$ cat config.mk
export PLATFORM = asap7
export DESIGN_NAME = sobel_stream_ctrl
export DESIGN_NICKNAME = d
export VERILOG_FILES = /design/src/rtl/sobel_stream_ctrl.sv
export SDC_FILE = /design/constraint.sdc
export NUM_CORES = 1
export LEC_CHECK = 0
export BUFFER_PORTS_ARGS = -buffer_cell BUFx2_ASAP7_75t_R
export CORE_ASPECT_RATIO = 1.75
export CORE_MARGIN = 1.2
export CORE_UTILIZATION = 35
export CORNER = WC
export CTS_BUF_LIST = BUFx16f_ASAP7_75t_R
export DETAILED_ROUTE_END_ITERATION = 8
export GPL_TIMING_DRIVEN = 0
export SYNTH_ARGS = -nofsm -noshare
export SYNTH_HDL_FRONTEND = slang
export SYNTH_SLANG_ARGS = --single-unit
$ cat constraint.sdc
# times in ps, capacitances in fF
create_clock -name clk -period 1225 [get_ports clk]
set_input_delay 306.25 -clock clk [delete_from_list [all_inputs] [get_ports clk]]
set_output_delay 306.25 -clock clk [all_outputs]
set_load 5 [all_outputs]
$ cat src/rtl/sobel_stream_ctrl.sv
// sobel_stream_ctrl
//   Sequences an external Sobel filter over one frame at a time. Pixels are
//   accepted on a valid/ready stream and each accepted pixel drives a single
//   filter enable. The first DISCARD filter results of a frame are dropped
//   because the line delays are still filling. At frame end the controller
//   pushes DISCARD zero pixels to flush the delays. Border pixels are forced
//   to 0. Results are queued in a small output FIFO. Enables are only issued
//   while the FIFO has room for every kept result still in flight, so
//   downstream backpressure never loses a sample.
//
// Ports
//   clk, rst            clock, synchronous active-high reset
//   start               one-cycle pulse, begins a frame when idle
//   s_data/s_valid/
//   s_ready             input pixel stream (pixel value in [7:0])
//   filt_en/filt_din    filter enable and filter stream_input
//   filt_dout           filter stream_output, valid FILT_LAT edges after filt_en
//   m_data/m_valid/
//   m_ready/m_last      output gradient stream, m_last on the final pixel
//   busy                frame in progress
//   frame_done          one-cycle pulse after the m_last handshake
module sobel_stream_ctrl #(
  parameter int PIX_PER_LINE = 695,
  parameter int LINES        = 512,
  parameter int FILT_LAT     = 2,
  parameter int FIFO_DEPTH   = 4,
  parameter int DATA_W       = 32
) (
  input  logic              clk,
  input  logic              rst,
  input  logic              start,
  input  logic [DATA_W-1:0] s_data,
  input  logic              s_valid,
  output logic              s_ready,
  output logic              filt_en,
  output logic [DATA_W-1:0] filt_din,
  input  logic [DATA_W-1:0] filt_dout,
  output logic [DATA_W-1:0] m_data,
  output logic              m_valid,
  input  logic              m_ready,
  output logic              m_last,
  output logic              busy,
  output logic              frame_done
);

  localparam int TOTAL   = PIX_PER_LINE * LINES;
  localparam int DISCARD = PIX_PER_LINE + 2;
  localparam int EN_W    = $clog2(TOTAL + DISCARD + 1);
  localparam int OUT_W   = $clog2(TOTAL + 1);
  localparam int COL_W   = $clog2(PIX_PER_LINE + 1);
  localparam int ROW_W   = $clog2(LINES + 1);
  localparam int PTR_W   = $clog2(FIFO_DEPTH);
  localparam int CNT_W   = PTR_W + 1;
  localparam int SUM_W   = $clog2(FIFO_DEPTH + FILT_LAT + 1);

  localparam logic [EN_W-1:0]  EN_TOTAL   = EN_W'(TOTAL);
  localparam logic [EN_W-1:0]  EN_DISCARD = EN_W'(DISCARD);
  localparam logic [EN_W-1:0]  EN_END     = EN_W'(TOTAL + DISCARD);
  localparam logic [OUT_W-1:0] OUT_LAST   = OUT_W'(TOTAL - 1);
  localparam logic [COL_W-1:0] COL_LAST   = COL_W'(PIX_PER_LINE - 1);
  localparam logic [ROW_W-1:0] ROW_LAST   = ROW_W'(LINES - 1);
  localparam logic [CNT_W-1:0] CNT_FULL   = CNT_W'(FIFO_DEPTH);
  localparam logic [SUM_W-1:0] SUM_DEPTH  = SUM_W'(FIFO_DEPTH);

  typedef enum logic [1:0] {IDLE, RUN, FLUSH, DRAIN} state_t;

  state_t               state_q, state_d;
  logic [EN_W-1:0]      en_cnt_q, en_cnt_d;
  logic [OUT_W-1:0]     out_cnt_q, out_cnt_d;
  logic [ROW_W-1:0]     row_q, row_d;
  logic [COL_W-1:0]     col_q, col_d;
  logic                 frame_done_q, frame_done_d;
  logic [FILT_LAT-1:0]  vld_p_q, vld_p_d, keep_p_q, keep_p_d;
  logic [PTR_W-1:0]     wr_ptr_q, wr_ptr_d, rd_ptr_q, rd_ptr_d;
  logic [CNT_W-1:0]     fifo_cnt_q, fifo_cnt_d;
  logic [DATA_W-1:0]    mem_data [FIFO_DEPTH];
  logic [FIFO_DEPTH-1:0] mem_last;
  logic [SUM_W-1:0]     inflight;
  logic                 credit_ok, push, pop;

  function automatic logic [DATA_W-1:0] border_mask(
    input logic [DATA_W-1:0] d,
    input logic [ROW_W-1:0]  r,
    input logic [COL_W-1:0]  c
  );
    if (r == '0 || r == ROW_LAST || c == '0 || c == COL_LAST) return '0;
    return d;
  endfunction

  // Credit: FIFO occupancy plus kept results still inside the filter
  always_comb begin
    inflight = '0;
    for (int i = 0; i < FILT_LAT; i++) begin
      inflight = inflight + SUM_W'(vld_p_q[i] & keep_p_q[i]);
    end
    credit_ok = (SUM_W'(fifo_cnt_q) + inflight) < SUM_DEPTH;
  end

  // Control FSM, enable generation, output and raster counters
  always_comb begin
    state_d      = state_q;
    en_cnt_d     = en_cnt_q;
    out_cnt_d    = out_cnt_q;
    row_d        = row_q;
    col_d        = col_q;
    frame_done_d = 1'b0;
    s_ready      = 1'b0;
    filt_en      = 1'b0;
    filt_din     = '0;

    if (pop) out_cnt_d = out_cnt_q + OUT_W'(1);

    if (push) begin
      if (col_q == COL_LAST) begin
        col_d = '0;
        row_d = (row_q == ROW_LAST) ? '0 : row_q + ROW_W'(1);
      end else begin
        col_d = col_q + COL_W'(1);
      end
    end

    unique case (state_q)
      IDLE: begin
        if (start) begin
          state_d   = RUN;
          en_cnt_d  = '0;
          out_cnt_d = '0;
          row_d     = '0;
          col_d     = '0;
        end
      end
      RUN: begin
        s_ready = credit_ok && (en_cnt_q < EN_TOTAL);
        if (s_valid && s_ready) begin
          filt_en  = 1'b1;
          filt_din = s_data;
          en_cnt_d = en_cnt_q + EN_W'(1);
          if (en_cnt_d == EN_TOTAL) state_d = FLUSH;
        end
      end
      FLUSH: begin
        if (credit_ok) begin
          filt_en  = 1'b1;
          en_cnt_d = en_cnt_q + EN_W'(1);
          if (en_cnt_d == EN_END) state_d = DRAIN;
        end
      end
      DRAIN: begin
        if (pop && out_cnt_q == OUT_LAST) begin
          state_d      = IDLE;
          frame_done_d = 1'b1;
        end
      end
      default: state_d = IDLE;
    endcase
  end

  // Tracker stage p0 captures the enable; stage p(FILT_LAT-1) lines up with filt_dout
  always_comb begin
    vld_p_d     = vld_p_q;
    keep_p_d    = keep_p_q;
    vld_p_d[0]  = filt_en;
    keep_p_d[0] = filt_en && (en_cnt_q >= EN_DISCARD);
    for (int i = 1; i < FILT_LAT; i++) begin
      vld_p_d[i]  = vld_p_q[i-1];
      keep_p_d[i] = keep_p_q[i-1];
    end
  end

  assign push = vld_p_q[FILT_LAT-1] & keep_p_q[FILT_LAT-1];

  // Output FIFO, first-word fall-through
  assign m_valid = (fifo_cnt_q != '0);
  assign m_data  = m_valid ? mem_data[rd_ptr_q] : '0;
  assign m_last  = m_valid & mem_last[rd_ptr_q];
  assign pop     = m_valid & m_ready;

  always_comb begin
    wr_ptr_d   = push ? wr_ptr_q + PTR_W'(1) : wr_ptr_q;
    rd_ptr_d   = pop ? rd_ptr_q + PTR_W'(1) : rd_ptr_q;
    fifo_cnt_d = fifo_cnt_q + CNT_W'(push) - CNT_W'(pop);
  end

  always_ff @(posedge clk) begin
    if (push) begin
      mem_data[wr_ptr_q] <= border_mask(filt_dout, row_q, col_q);
      mem_last[wr_ptr_q] <= (row_q == ROW_LAST) && (col_q == COL_LAST);
    end
  end

  always_ff @(posedge clk) begin
    if (rst) begin
      state_q      <= IDLE;
      en_cnt_q     <= '0;
      out_cnt_q    <= '0;
      row_q        <= '0;
      col_q        <= '0;
      frame_done_q <= 1'b0;
      vld_p_q      <= '0;
      keep_p_q     <= '0;
      wr_ptr_q     <= '0;
      rd_ptr_q     <= '0;
      fifo_cnt_q   <= '0;
    end else begin
      state_q      <= state_d;
      en_cnt_q     <= en_cnt_d;
      out_cnt_q    <= out_cnt_d;
      row_q        <= row_d;
      col_q        <= col_d;
      frame_done_q <= frame_done_d;
      vld_p_q      <= vld_p_d;
      keep_p_q     <= keep_p_d;
      wr_ptr_q     <= wr_ptr_d;
      rd_ptr_q     <= rd_ptr_d;
      fifo_cnt_q   <= fifo_cnt_d;
    end
  end

  assign busy       = (state_q != IDLE);
  assign frame_done = frame_done_q;

  fifo_no_overflow: assert property (@(posedge clk) disable iff (rst)
    !(push && fifo_cnt_q == CNT_FULL));

endmodule

# [After elaboration in Yosys (flattened, before gate mapping)]
# Memory sizes are Yosys's and may differ from the RTL's. A register that Yosys moved wholly into a read port is not among the register bits.
# Cells that the tools add are included.
# Widths: inputs -> output; s select.
[op_classes] n_addsub=10 order_cmp=6 n_eq_ne=14 mux=45 n_bitwise=6 n_reduce_logical=18
[ops] cell="$mux 32" count=6
[ops] cell="$mux 19" count=6
[ops] cell="$mux 10" count=9
[ops] cell="$eq 19x19->1 const B" count=3
[ops] cell="$pmux 19 s3" count=1
[ops] cell="$add 19x1->19 const B" count=2
[ops] cell="$add 10x1->10 const B" count=2
[ops] cell="$logic_not 10->1" count=2
[ops] cell="$ge 19x10->1 const B" count=1
[ops] cell="$lt 19x19->1 const B" count=1
[ops] cell="$mux 2" count=8
[ops] cell="$ne 2x2->1 const B" count=6
[ops] cell="$eq 10x10->1 const B" count=1
[ops] cell="$eq 10x9->1 const B" count=1
[ops] cell="$mux 1" count=10
[ops] cell="$pmux 2 s4" count=1
[ops] cell="$logic_and 1x1->1" count=6
[ops] cell="$lt 2x3->1 const B" count=2
[ops] cell="$reduce_and 6->1" count=1
[ops] cell="$reduce_bool 3->1" count=2
[ops] cell="$and 1x1->1" count=5
[ops] cell="$add 2x1->2 const B" count=2
[ops] cell="$bwmux 4" count=1
[ops] cell="$eq 2x2->1 const B" count=2
[ops] cell="16 further kinds" count=18
[word_totals] register_bits=76 ramBits=128 inputBits=69 out_inout_bits=70 memories=1
[memory_table] memory="mem_data" words=4 word_bits=32 rd=1 rd_clocked_by_memory_dff=1 write_ports=1 line="76" text="logic [DATA_W-1:0] mem_data [FIFO_DEPTH];"

# [Depth between registers and ports, before layout]
# Gate-level depths: netlist (run 1).
[depth] word_depth=9 ltp_mapped=10 depth_no_buf=9

# [Least setup slack after synthesis (run 1)]
# Ideal clock, no wire load.
[synth_timing] path_type="input -> output" from="in s_valid" to="out filt_din[10]" arrival_ps=485.2 setup_slack_ps=433.6 stages=3 cell_sequence="AND4x2 > BUFx2 > AND3x1"
[synth_via] elab_chain_len=3
[synth_rtl] item="start: declaration" line="33" text="input logic s_valid,"
[synth_rtl] item="$logic_and 1x1->1" line="134" text="if (s_valid && s_ready) begin"
[synth_rtl] item="$mux 32" line="134"
[synth_rtl] item="$mux 32" line="122" text="unique case (state_q)"
[synth_rtl] item="end: declaration" line="36" text="output logic [DATA_W-1:0] filt_din,"
# No other way between the ends.

# [Worst setup path after layout (run 1)]
[layout_timing] from="reg vld_p_q[1]" to="out filt_din[22]"
[layout_via] elab_chain_len=8
[layout_rtl] item="start: declaration" line="73" text="logic [FILT_LAT-1:0] vld_p_q, vld_p_d, keep_p_q, keep_p_d;"
[layout_rtl] item="start signal: assignment" line="211" text="vld_p_q <= vld_p_d;"
[layout_rtl] item="$and 1x1->1" line="94" text="inflight = inflight + SUM_W'(vld_p_q[i] & keep_p_q[i]);"
[layout_rtl] item="$add 1x1->2" line="94"
[layout_rtl] item="$add 3x2->3" line="96" text="credit_ok = (SUM_W'(fifo_cnt_q) + inflight) < SUM_DEPTH;"
[layout_rtl] item="$lt 3x3->1" line="96"
[layout_rtl] item="$logic_and 1x1->1" line="133" text="s_ready = credit_ok && (en_cnt_q < EN_TOTAL);"
[layout_rtl] item="$logic_and 1x1->1" line="134"
[layout_rtl] item="$mux 32" line="134"
[layout_rtl] item="$mux 32" line="122"
# No other way between the ends.

==> results of run 1 <==
cell type report:
cell class              count  area (um^2)
well taps                 200         5.83
multi-input cells         805         77.1
repair buffers            137         9.99
clock inverters             7        0.423
clock buffers              13         4.17
flip-flops and latches    206         60.1
inverters                 103         4.56
fillers                  2115          249
plain buffers              81         6.12
cells by family after synthesis:
family	after synthesis	synth area share, %
and+or+nand+nor	493	30.0
AOI/OAI and AO/OA	291	19.8
xor gates and xnor gates	20	2.18
adders and majority gates	1	0.138
buffers and inverters	184	7.23
DFF	206	40.6
cells in the final DEF, fill, tap and decap left out, drive strengths merged, types with 2 or more instances in the layout:
| cell type | count |
|---|---|
| BUF | 231 |
| DFFHQN | 206 |
| NOR2 | 153 |
| AO21 | 148 |
| INV | 110 |
| NAND2 | 105 |
| AND3 | 80 |
| OA211 | 70 |
| AND2 | 56 |
| OA21 | 43 |
| OR3 | 28 |
| OAI21 | 20 |
| OR2 | 20 |
| OR4 | 19 |
| AND4 | 14 |
| OR5 | 10 |
| XOR2 | 10 |
| XNOR2 | 10 |
| AND5 | 4 |
| NOR3 | 3 |
| AO32 | 3 |
| AOI21 | 2 |
| OAI22 | 2 |
path summary, 6_finish.rpt:
path / from / to / slack, ps / cells after the start
worst min-delay path: en_cnt_q[18] / en_cnt_q[18] / 90 / 1
worst max register to register: vld_p_q[1] / en_cnt_q[5] / 661 / 9
worst max-delay path: vld_p_q[1] / filt_din[22] / 351 / 7
worst min register to register: en_cnt_q[18] / en_cnt_q[18] / 90 / 1
flip-flops by register name, summed over array words and instances, names as in the netlist, named ones only:
| register | flops |
|---|---|
| col_q | 10 |
| out_cnt_q | 19 |
| row_q | 10 |
| vld_p_q | 2 |
| keep_p_q | 2 |
| fifo_cnt_q | 3 |
| rd_ptr_q | 2 |
| frame_done | 1 |
| en_cnt_q | 19 |
| mem_data | 128 |
| state_q | 2 |
| mem_last | 4 |
| wr_ptr_q | 2 |
routing by layer:
metal,GRT usage [%],up-vias,wire length [um]
M7,0,-,0
M2,15.4,5716,1240
M3,17.6,403,1820
M5,1.91,2,92
M1,-,4296,-
M4,1.12,68,218
M6,0,0,0
per-stage QoR:
| stage | instances | power (mW) | instance area [um^2] | util, % | setup slack [ps] |
|---|---|---|---|---|---|
| after floorplan | 1195 | 0.232 | 148 | - | 434 |
| after global placement | 1532 | 0.253 | 164 | 39.2 | 360 |
| after detailed placement | 1532 | 0.254 | 164 | 39.2 | 356 |
| after CTS | 1552 | 0.363 | 168 | 40.3 | 340 |
| after global routing | 1552 | 0.372 | 168 | 40.3 | 325 |
| final | 1552 | 0.360 | 168 | 40.3 | 351 |
worst max-delay path: cells and delay by family, from the launching register on:
kind | cells | cell delay (ps)
buffers and inverters | 3 | 164
flip-flops | 1 | 112
AND/OR/NAND/NOR | 2 | 121
XOR/XNOR | 1 | 47
AO/OA/AOI/OAI | 1 | 30
Yosys cell counts, drive strengths merged (3+ instances only):
master | instances | area share (%)
OR2 | 20 | 1.2
AO32 | 3 | 0.24
XNOR2 | 10 | 1.1
OA211 | 70 | 5.5
NAND2 | 105 | 6.3
AND4 | 14 | 0.98
XOR2 | 10 | 1.1
OR4 | 19 | 1.3
BUF | 81 | 4.1
OR3 | 28 | 1.7
AND3 | 80 | 4.7
AO21 | 148 | 8.8
AND5 | 4 | 0.32
NOR3 | 3 | 0.33
OAI21 | 20 | 1.6
OA21 | 43 | 3.0
INV | 103 | 3.1
NOR2 | 153 | 9.1
AND2 | 56 | 3.3
DFFHQN | 206 | 41
OR5 | 10 | 0.79
power groups by stage:
stage | logic (mW) | registers [mW] | clock network [mW]
final | 0.0827 | 0.165 | 0.113
after detailed placement | 0.0836 | 0.170 | 0
after global routing | 0.0872 | 0.165 | 0.120
after floorplan | 0.0629 | 0.169 | 0
after global placement | 0.0833 | 0.170 | 0
after CTS | 0.0838 | 0.165 | 0.115
==> results.txt, run 1 <==
The run finished with clean final reports. The global-route total usage across every layer is 7.51%. In this run the worst path has a maximum fanout of 10. The number of buffers inserted during clock tree synthesis came out at 13.

After synthesis, flip-flops and latches occupy approximately two fifths of the total area. Of the total power, the share spent switching nets is 29.2%. TritonCTS built the clock tree. Buffers added to address setup during post-CTS repair amount to 0.

During placement, the flow inserted port buffers numbering 137. The count of max-cap constraint violations came out at 0. The worst clock skew is 7.43 ps. The kind of end point of the critical path is an output port. The number of distinct library cell variants in the gate-level netlist after synthesis came out at 36. The clock network fraction of design power came out at 31.3%. The final antenna diode count is 0. The register bit count reported by yosys is 206.

The synthesis warning total is 1. In this run the remaining antenna-violating nets after routing total 0. The path type of the worst setup path is flip-flop to output port.

The synthesized net count came out at 1265. Using the TritonRoute via totals, the vias-per-cell ratio works out to 6.76. The die footprint came out at between 500 and 600 um^2. The data arrival time of the worst path is 568 ps. The post-route netlist has 33.3% of its cells at a drive strength greater than 1. The worst hold path belongs to the class flip-flop to flip-flop. The share of synthesized registers carrying an async set or reset came out at 0%. The total I/O pin count came out at between 100 and 150. The area growth from synthesis to final layout came out at 13.8%.

The region available for standard cell placement spans 417 um^2. The final-report hold violation count came to 0. The shortest period the worst path allows came out at 874 ps. The library cell appearing most often on the critical path is BUFx2_ASAP7_75t_R.

The critical path launch point type is a flip-flop. At the later pin of the worst-skew pair, clock insertion delay measures 91 ps. The maximum buffer depth of the clock tree came out at 3. The hold-fix buffer count after cts came out at 0. The most used flip-flop cell after synthesis is DFFHQNx1_ASAP7_75t_R. The wire length of the first global-routing pass came out at 5.17 mm. The first-pass iteration count of the detailed router is 4.

The worst hold margin came out at 89.6 ps. The routed layout has 10485 vias. The remaining design rule violation count came out at 0. For this run, the top clock speed supported by timing is 1.14 GHz. The per-cell routed wire length is 2.17 um. The logic gate share of total power is 23.0%.

For this design the ratio of total power to cell area is 2140 nW/um^2. The final net count came out at approximately 1400. For the pin with the worst max-slew slack, the measured transition is between 100 and 150 ps. The final HPWL from detailed placement is between 2 and 3 mm. The final routed wirelength across all metal layers is 3.37 mm.

The netlist area before placement came out at ~150 um^2. Setup repair after global routing left no endpoint under its margin. Measured along the y axis, the die boundary spans 29.6 um. CTS saw 206 sinks. The final worst-path cycle share came out at 71.4%.

The required time of the critical path came out at 919 ps. The mean cell area of the mapped netlist came out at 0.124 um^2. The starting DRC count in detailed routing is 208.

Traced cell by cell, the critical path runs through OR5x1 -> OA21x2 -> XNOR2x2 -> BUFx2 -> BUFx2 -> AND3x1 -> BUFx2. Routability-driven placement finished with a final weighted congestion of 0.544. The via count of the first global-routing pass came out at 9947. The site row count came out at 100. The final max-slew violation count is 0. The maximum ir drop on the vdd rail came out at 0.00122 V. The maximum number of pins on one net before global-route repair came out at 24.

The total leakage power came out at 2440 nW. Clock-pin slew was measured on the worst setup and hold paths at 22 ps. The effective utilization at floorplan is 35.5%.

In this run the number of H-tree levels came out at 1. The net switching component of the power came out at about 0.11 mW. The die is 17.9 um wide.

In this design, the stage delay of the slowest critical-path cell is roughly 110 ps. Measured against its own limit, the worst slew margin works out to between 60% and 70%. Synthesis handed over a netlist of between 1000 and 1500 instances. The number of setup violations in the final report came out at 0. In this run, post-CTS repair resized a total of 0 instances. The clock root buffer is BUFx16f_ASAP7_75t_R. The cell-internal power came out at approximately 0.25 mW.

The slowest stage of the critical path is the DFFHQNx1_ASAP7_75t_R cell. The total negative setup slack is 0 ps. Summed over all layers, the global routing overflow is 0.

Registers are responsible for 45.7% of the overall power.
(Power assumes the default switching activity.)
==> run 2: changes to the inputs <==
ABC_AREA = 1   (was not set)
clock period = 710 ps   (was 1225 ps; I/O delays follow)
==> run 2 against run 1 <==
  * Register-to-register slack lost 510 ps
  * Global-route usage is essentially flat
  * Critical path depth grew 2
  * Worst setup slack lost 340 ps
  * Worst hold slack lost 5.8 ps
  * Utilization grew 0.37 points
  * Design area grew 10%
  * Die area grew 8.6%
==> results.txt, run 2 <==
The run finished with clean final reports. In the post-synthesis netlist, the biggest area contributors are DFFHQNx1_ASAP7_75t_R, AO21x1_ASAP7_75t_R, AOI21x1_ASAP7_75t_R. The total power after layout came out at ~0.79 mW. The area growth from synthesis to final layout came out at 14.3%. Dividing total power by cell area gives a power density of 4270 nW/um^2. The shortest period the worst path allows is 699 ps. The maximum number of pins on one net before global-route repair is 24.

The final routed wirelength across all metal layers came out at 3.66 mm. Measured along the y axis, the die boundary spans roughly 31 um. In this run the tightest slew margin relative to its limit is between 40 and 50%. The gate count after technology mapping is 1319.

The final weighted congestion in routability-driven placement is 0.534. The wire length of the first global-routing pass came out at roughly 5.6 mm. STA classifies the critical path endpoint as an output port.

The insertion delay of the later-clocked pin in the worst-skew pair came out at 93 ps. TritonCTS built the clock tree. The worst clock skew is 9.36 ps. The endpoint identified for the worst register-to-register timing path is state_q[0]. Leaving out fill and tap cells, the most frequent cell in the layout is BUFx2_ASAP7_75t_R. Pin placement for this block handled 139 I/O pins. Internal power comes to 0.494 mW. The die width is 18.7 um. Hold is met by 83.8 ps.

The count of max-cap constraint violations is 0. The post-route netlist has 31.8% of its cells at a drive strength greater than 1. Yosys instantiated no cell more often than DFFHQNx1_ASAP7_75t_R. The final worst-path cycle share is 98.5%. After clock tree synthesis, the clock-pin slew on the worst setup and hold paths is around 24 ps. Counting flops and latches in the post-synthesis netlist gives 206. The clock root buffer is BUFx16f_ASAP7_75t_R. The total area inside the core boundary comes to 455 um^2. The mean cell area of the mapped netlist came out at ~0.12 um^2. The final-report hold violation count is 0. In the synthesized netlist the dominant register cell turns out to be DFFHQNx1_ASAP7_75t_R.

The via count of the first global-routing pass is ~11000. The switching power share of the total is 37.2%. The synthesis warning total is 1. Before antenna repair, the detailed router went through 4 iterations. The launching instance or port of the critical path is keep_p_q[1]. Setup repair after global routing could not meet its margin everywhere.

The achievable frequency came out at about 1.4 GHz. The global-route total usage across every layer is 7.54%. The required time of the critical path came out at roughly 530 ps. The effective utilization at floorplan is 35.6%. Global routing finished with a remaining overflow of 0. The design area is 185 um^2. The critical register-to-register path startpoint is en_cnt_q[6].

The remaining design rule violation count came out at 0. The number of buffers inserted during clock tree synthesis came out at 13. Dividing the detail-routed wire length by the instance count gives 2.15 um.

Counting instances, the worst hold path has a depth of 1. The number of flip-flops in the largest register came out at 128. The area share of the largest cell type after synthesis is between 30% and 40%. The final HPWL from detailed placement is about 2.8 mm. The number of nets in the synthesized netlist is 1389.

The register ranked first by flip-flop count is mem_data. The count of vias placed by the detailed router came out at 11221. The net switching component of the power came out at 0.294 mW. In the layout the commonest cells are BUFx2_ASAP7_75t_R, DFFHQNx1_ASAP7_75t_R, AO21x1_ASAP7_75t_R. Across the VDD grid, the largest voltage drop is between 0.003 and 0.004 V. The total negative setup slack came out at 0 ps. The maximum fanout along the worst path is 5. Data arrives at the worst endpoint at around 520 ps. In the final layout, the registers with the most flip-flops are mem_data x128, en_cnt_q x19, out_cnt_q x19. By startpoint and endpoint, the worst setup path is classified as flip-flop to output port. The count of input and output buffers came out at 137. The count of H-tree levels built during CTS came out at 1. The critical path launch point type is a flip-flop. The maximum buffer depth of the clock tree came out at 3.

The repair_antennas step left the layout with diodes totalling 0. Dividing the detail-routed via count by the number of cells gives ~6.6. The worst min-delay path class is flip-flop to flip-flop. The largest total area in the synthesized netlist belongs to DFFHQNx1_ASAP7_75t_R. The number of setup violations in the final report is 0. The logic depth of the worst register-to-register path came out at 12.

Combinational logic burns 38.2% of the power. The share of synthesized registers carrying an async set or reset is 0%. The total leakage power is 2460 nW. The hold-fix buffer count after cts came out at 0.

The power share of the sequential group came out at a little under two fifths. The netlist area before placement is around 160 um^2. The transition time of the tightest slew-check pin is 162 ps.

The part of the Yosys area used for sequential elements came out at between 30% and 40%. The starting DRC count in detailed routing is approximately 150. The final max-slew violation count is 0.

The number of distinct library cell variants in the gate-level netlist after synthesis is 38. Ranked by instance count, the synthesized netlist is headed by DFFHQNx1_ASAP7_75t_R, AO21x1_ASAP7_75t_R, INVx1_ASAP7_75t_R. The clock network fraction of design power came out at around a quarter.

The number of sinks driven by the clock tree is slightly above 200. The setup slack on the worst flop-to-flop path is 154 ps. The site row count came out at between 100 and 150. After detailed placement, the total cell area comes to 178 um^2. The capture point of the critical path is filt_din[21]. The number of antenna-violating nets in the routed design came out at 0. The final net count came out at 1564.

The die footprint came out at 576 um^2.
[run 2: through the flow]
stage / std cells / util, % / worst slack (ps)
floorplan: 1319 / - / 98.5
global placement: 1664 / 39.2 / 44.5
detailed placement: 1664 / 39.2 / 42.8
CTS: 1687 / 40.3 / -0.418
global route: 1705 / 40.7 / -7.92
finish: 1705 / 40.7 / 10.8
[run 2: power groups by stage]
stage / clock network [mW] / logic, mW / registers [mW]
global placement: 0 / 0.288 / 0.302
floorplan: 0 / 0.219 / 0.301
global route: 0.207 / 0.316 / 0.294
finish: 0.196 / 0.302 / 0.293
detailed placement: 0 / 0.289 / 0.302
CTS: 0.199 / 0.293 / 0.294
[run 2: how the worst min path moves through the flow]
stage               slack, ps    endpoint  startpoint
floorplan                  80    row_q[1]    row_q[1]
global placement           82    row_q[1]    row_q[1]
detailed placement         83  vld_p_q[1]  vld_p_q[0]
CTS                        84  vld_p_q[1]  vld_p_q[0]
global route               86    row_q[1]    row_q[1]
finish                     84  vld_p_q[1]  vld_p_q[0]
[run 2: what timing repair did]
item,CTS,global route
resized for setup,8,19
gates cloned,0,4
endpoints found under the setup margin,30,32
hold endpoints to repair,0,0
setup buffers,5,14
pin swaps,3,4
[run 2: routing by layer]
metal  up-vias  routed length, um  GRT usage (%)
M1        4645                  -              -
M2        6103               1280           15.2
M3         419               2010           17.5
M4          54                293           1.95
M5           0                 72           1.42
M6           0                  0              0
M7           -                  0              0
[run 2: critical path, cell delays in order (launching register included)]
cell,delay [ps]
DFFHQNx1_ASAP7_75t_R,94
NOR2x2_ASAP7_75t_R,36
INVx3_ASAP7_75t_R,19
AOI21x1_ASAP7_75t_R,24
AND3x2_ASAP7_75t_R,56
OAI21x1_ASAP7_75t_R,35
NOR2x2_ASAP7_75t_R,39
BUFx3_ASAP7_75t_R,43
AND3x1_ASAP7_75t_R,37
BUFx2_ASAP7_75t_R,42
[run 2: area by class of cell]
class                   count  area [um^2]
clock buffers              13         4.17
multi-input cells         886         89.8
plain buffers              72         5.60
fillers                  2268          270
inverters                 156         7.01
flip-flops and latches    206         60.1
repair buffers            159         11.9
clock inverters             5        0.583
well taps                 208         6.07
[run 2: cell families (layout without fill, tap and decap cells)]
| group | count (synthesis) | after routing | share of synthesized area (%) |
|---|---|---|---|
| flip-flops | 206 | 206 | 37.1 |
| buffers and inverters | 228 | 405 | 7.64 |
| AO/OA/AOI/OAI | 379 | 379 | 23.8 |
| adder cells (fa/ha/maj) | 1 | 1 | 0.126 |
| XOR/XNOR | 18 | 18 | 1.78 |
| AND/OR/NAND/NOR | 487 | 488 | 29.6 |
==> run 3: changes to the inputs <==
==> constraint.sdc (replaced) <==
# times in ps, capacitances in fF
create_clock -name clk -period 710 [get_ports clk]
set_input_delay 0 -clock clk [delete_from_list [all_inputs] [get_ports clk]]
set_output_delay 0 -clock clk [all_outputs]
set_load 5 [all_outputs]
==> run 3 against run 2 <==
  * Sequential cell count stayed put
  * Highest routed layer unchanged
  * Worst setup slack better by 110 ps
  * Clock power hardly changed
  * Maximum frequency is 18% higher
==> results.txt, run 3 (synthesized netlist as in run 2, its figures left out) <==
The effective utilization at floorplan came out at 35.6%. The commonest non-fill, non-tap cell in the layout is BUFx2_ASAP7_75t_R. The final antenna diode count is 0. Global routing used 7.60% of the available tracks across all layers. After detailed routing, the average wire length per cell comes to between 2 and 2.5 um. The final-report hold violation count came out at 0.

The first-pass iteration count of the detailed router came out at 4. The total leakage power is 2460 nW. The transition time of the tightest slew-check pin came out at roughly 160 ps.

The path class of the tightest hold or removal check is input port to flip-flop. The number of antenna-violating nets in the routed design is 0. The starting DRC count in detailed routing is 144. The count of vias placed by the detailed router is 11399.

The final HPWL from detailed placement is between 2 and 3 mm. The final net count came out at 1608. At the end of the flow the core is filled with cells to about 41%. The total I/O pin count came out at 139. The design area is 188 um^2. The worst-case IR drop observed on VDD is 0.00353 V. The number of setup violations in the final report came out at 0. The largest registers in the layout are mem_data x128, en_cnt_q x19, out_cnt_q x19.

The remaining design rule violation count came out at 0. The number of sinks driven by the clock tree is between 200 and 250. The design draws 0.780 mW. The congestion estimate from routability-driven global placement came to between 0.5 and 0.6. Including well taps, the total number of placed cells is 1664. The later pin in the worst-skew pair is clocked with a latency of 93 ps. The flow ran to the end, and the final reports show no timing, DRC or antenna violations. The worst setup path is launched from a flip-flop. The tightest slew margin relative to the limit is about half. The die covers a little under 600 um^2. The register with the most flip-flops in the layout has 128 of them. The worst clock skew is 8.92 ps. The worst hold margin is 3.14 ps. The register with the most flip-flops in the final layout is mem_data. The post-route worst setup slack came out at 119 ps.

The maximum number of pins on one net before global-route repair came out at 24. The number of buffers inserted during clock tree synthesis came out at 13. The power per cell area is ~4200 nW/um^2. In the routed layout, each cell is associated on average with a via count of between 6 and 7. The total negative setup slack is 0 ps. The setup slack at placement came out at 158 ps.

Post-CTS timing repair inserted 0 buffers for setup. The vertical extent of the die came out at 30.9 um. The hold-fix buffer count after cts is between 60 and 70. The number of instances resized during post-cts repair came out at 0.

CTS built an H-tree with a depth of 1. The clock transition time at the flip-flop clock pins of the worst setup and hold paths came out at 24 ps. The core outline area is 455 um^2. From left edge to right edge, the die measures 18.7 um. The number of fillers in the final layout came out at between 2000 and 2500. The wire length of the first global-routing pass came out at 5.73 mm. STA classifies the critical path endpoint as an output port. The floorplan has 104 rows. The final max-slew violation count is 0. The count of max-cap constraint violations came out at 0. The maximum buffer depth of the clock tree came out at 3. The via count of the first global-routing pass is 11191. STA puts the critical path data arrival time at 591 ps. Compared with the post-synthesis result, the final layout area differs by 15.8%. The maximum fanout along the worst path came out at 10. The final routed wirelength across all metal layers came out at 3.66 mm.

For the finished layout, the period the worst path requires is 591 ps. Setup repair after global routing left no endpoint under its margin. The required time of the critical path is 710 ps. The number of standard cells in the final layout excluding fillers is 1749. The path type of the worst setup path is flip-flop to output port.

The share of final-layout standard cells stronger than drive strength 1 came out at 33.6%. The count of input and output buffers came out at 137. The final critical path takes up between 80 and 90% of the cycle. TritonCTS built the clock tree. Summed over all layers, the global routing overflow is 0. Once placement finished, the instance area stood at 178 um^2. CTS placed an instance of BUFx16f_ASAP7_75t_R at the clock tree root. The library cells used most frequently in the layout, excluding fill and tap cells, are BUFx2_ASAP7_75t_R, DFFHQNx1_ASAP7_75t_R, AO21x1_ASAP7_75t_R. The achievable frequency is 1.69 GHz.
## run 3: worst paths after layout
check / depth (start not counted) / endpoint / slack (ps) / startpoint
max: 10 / filt_en / 119 / vld_p_q[1]
min: 4 / mem_data[1][22] / 3 / filt_dout[22]
max reg2reg: 12 / state_q[0] / 153 / en_cnt_q[6]
min reg2reg: 1 / row_q[1] / 84 / row_q[1]
## run 3: area by class of cell
type | instances | area, um^2 | area share [%]
plain buffers | 72 | 5.38 | 2.87
clock buffers | 13 | 4.17 | 2.22
clock inverters | 5 | 0.583 | 0.311
inverters | 156 | 7.00 | 3.73
multi-input cells | 885 | 89.6 | 47.7
flip-flops and latches | 206 | 60.1 | 32.0
well taps | 208 | 6.07 | 3.23
repair buffers | 204 | 14.9 | 7.92
## run 3: routing by layer
layer  track usage (%)  share of wire (%)  wire [um]  up-vias
M1                   -                  -          -     4732
M2                15.3                 35       1290     6163
M3                17.7                 55       2010      454
M4                1.90                8.0        292       50
M5                1.45                2.0         72        0
M6                   0                  0          0        0
M7                   0                  0          0        -
## run 3: where the power goes
group | leakage (nW) | switching (mW) | internal [mW]
clock network | 97.1 | 0.0942 | 0.101
logic | 1780 | 0.187 | 0.102
registers | 585 | 0.00925 | 0.284
## run 3: critical path, stage by stage (launching register included)
cell and delay (ps):
DFFHQNx1_ASAP7_75t_R 95, NOR2x2_ASAP7_75t_R 49, INVx3_ASAP7_75t_R 28, AOI21x1_ASAP7_75t_R 27, AOI21x1_ASAP7_75t_R 33, OAI21x1_ASAP7_75t_R 40
NOR2x2_ASAP7_75t_R 38, AND2x4_ASAP7_75t_R 38, NOR2x2_ASAP7_75t_R 54, INVx5_ASAP7_75t_R 36, BUFx2_ASAP7_75t_R 52
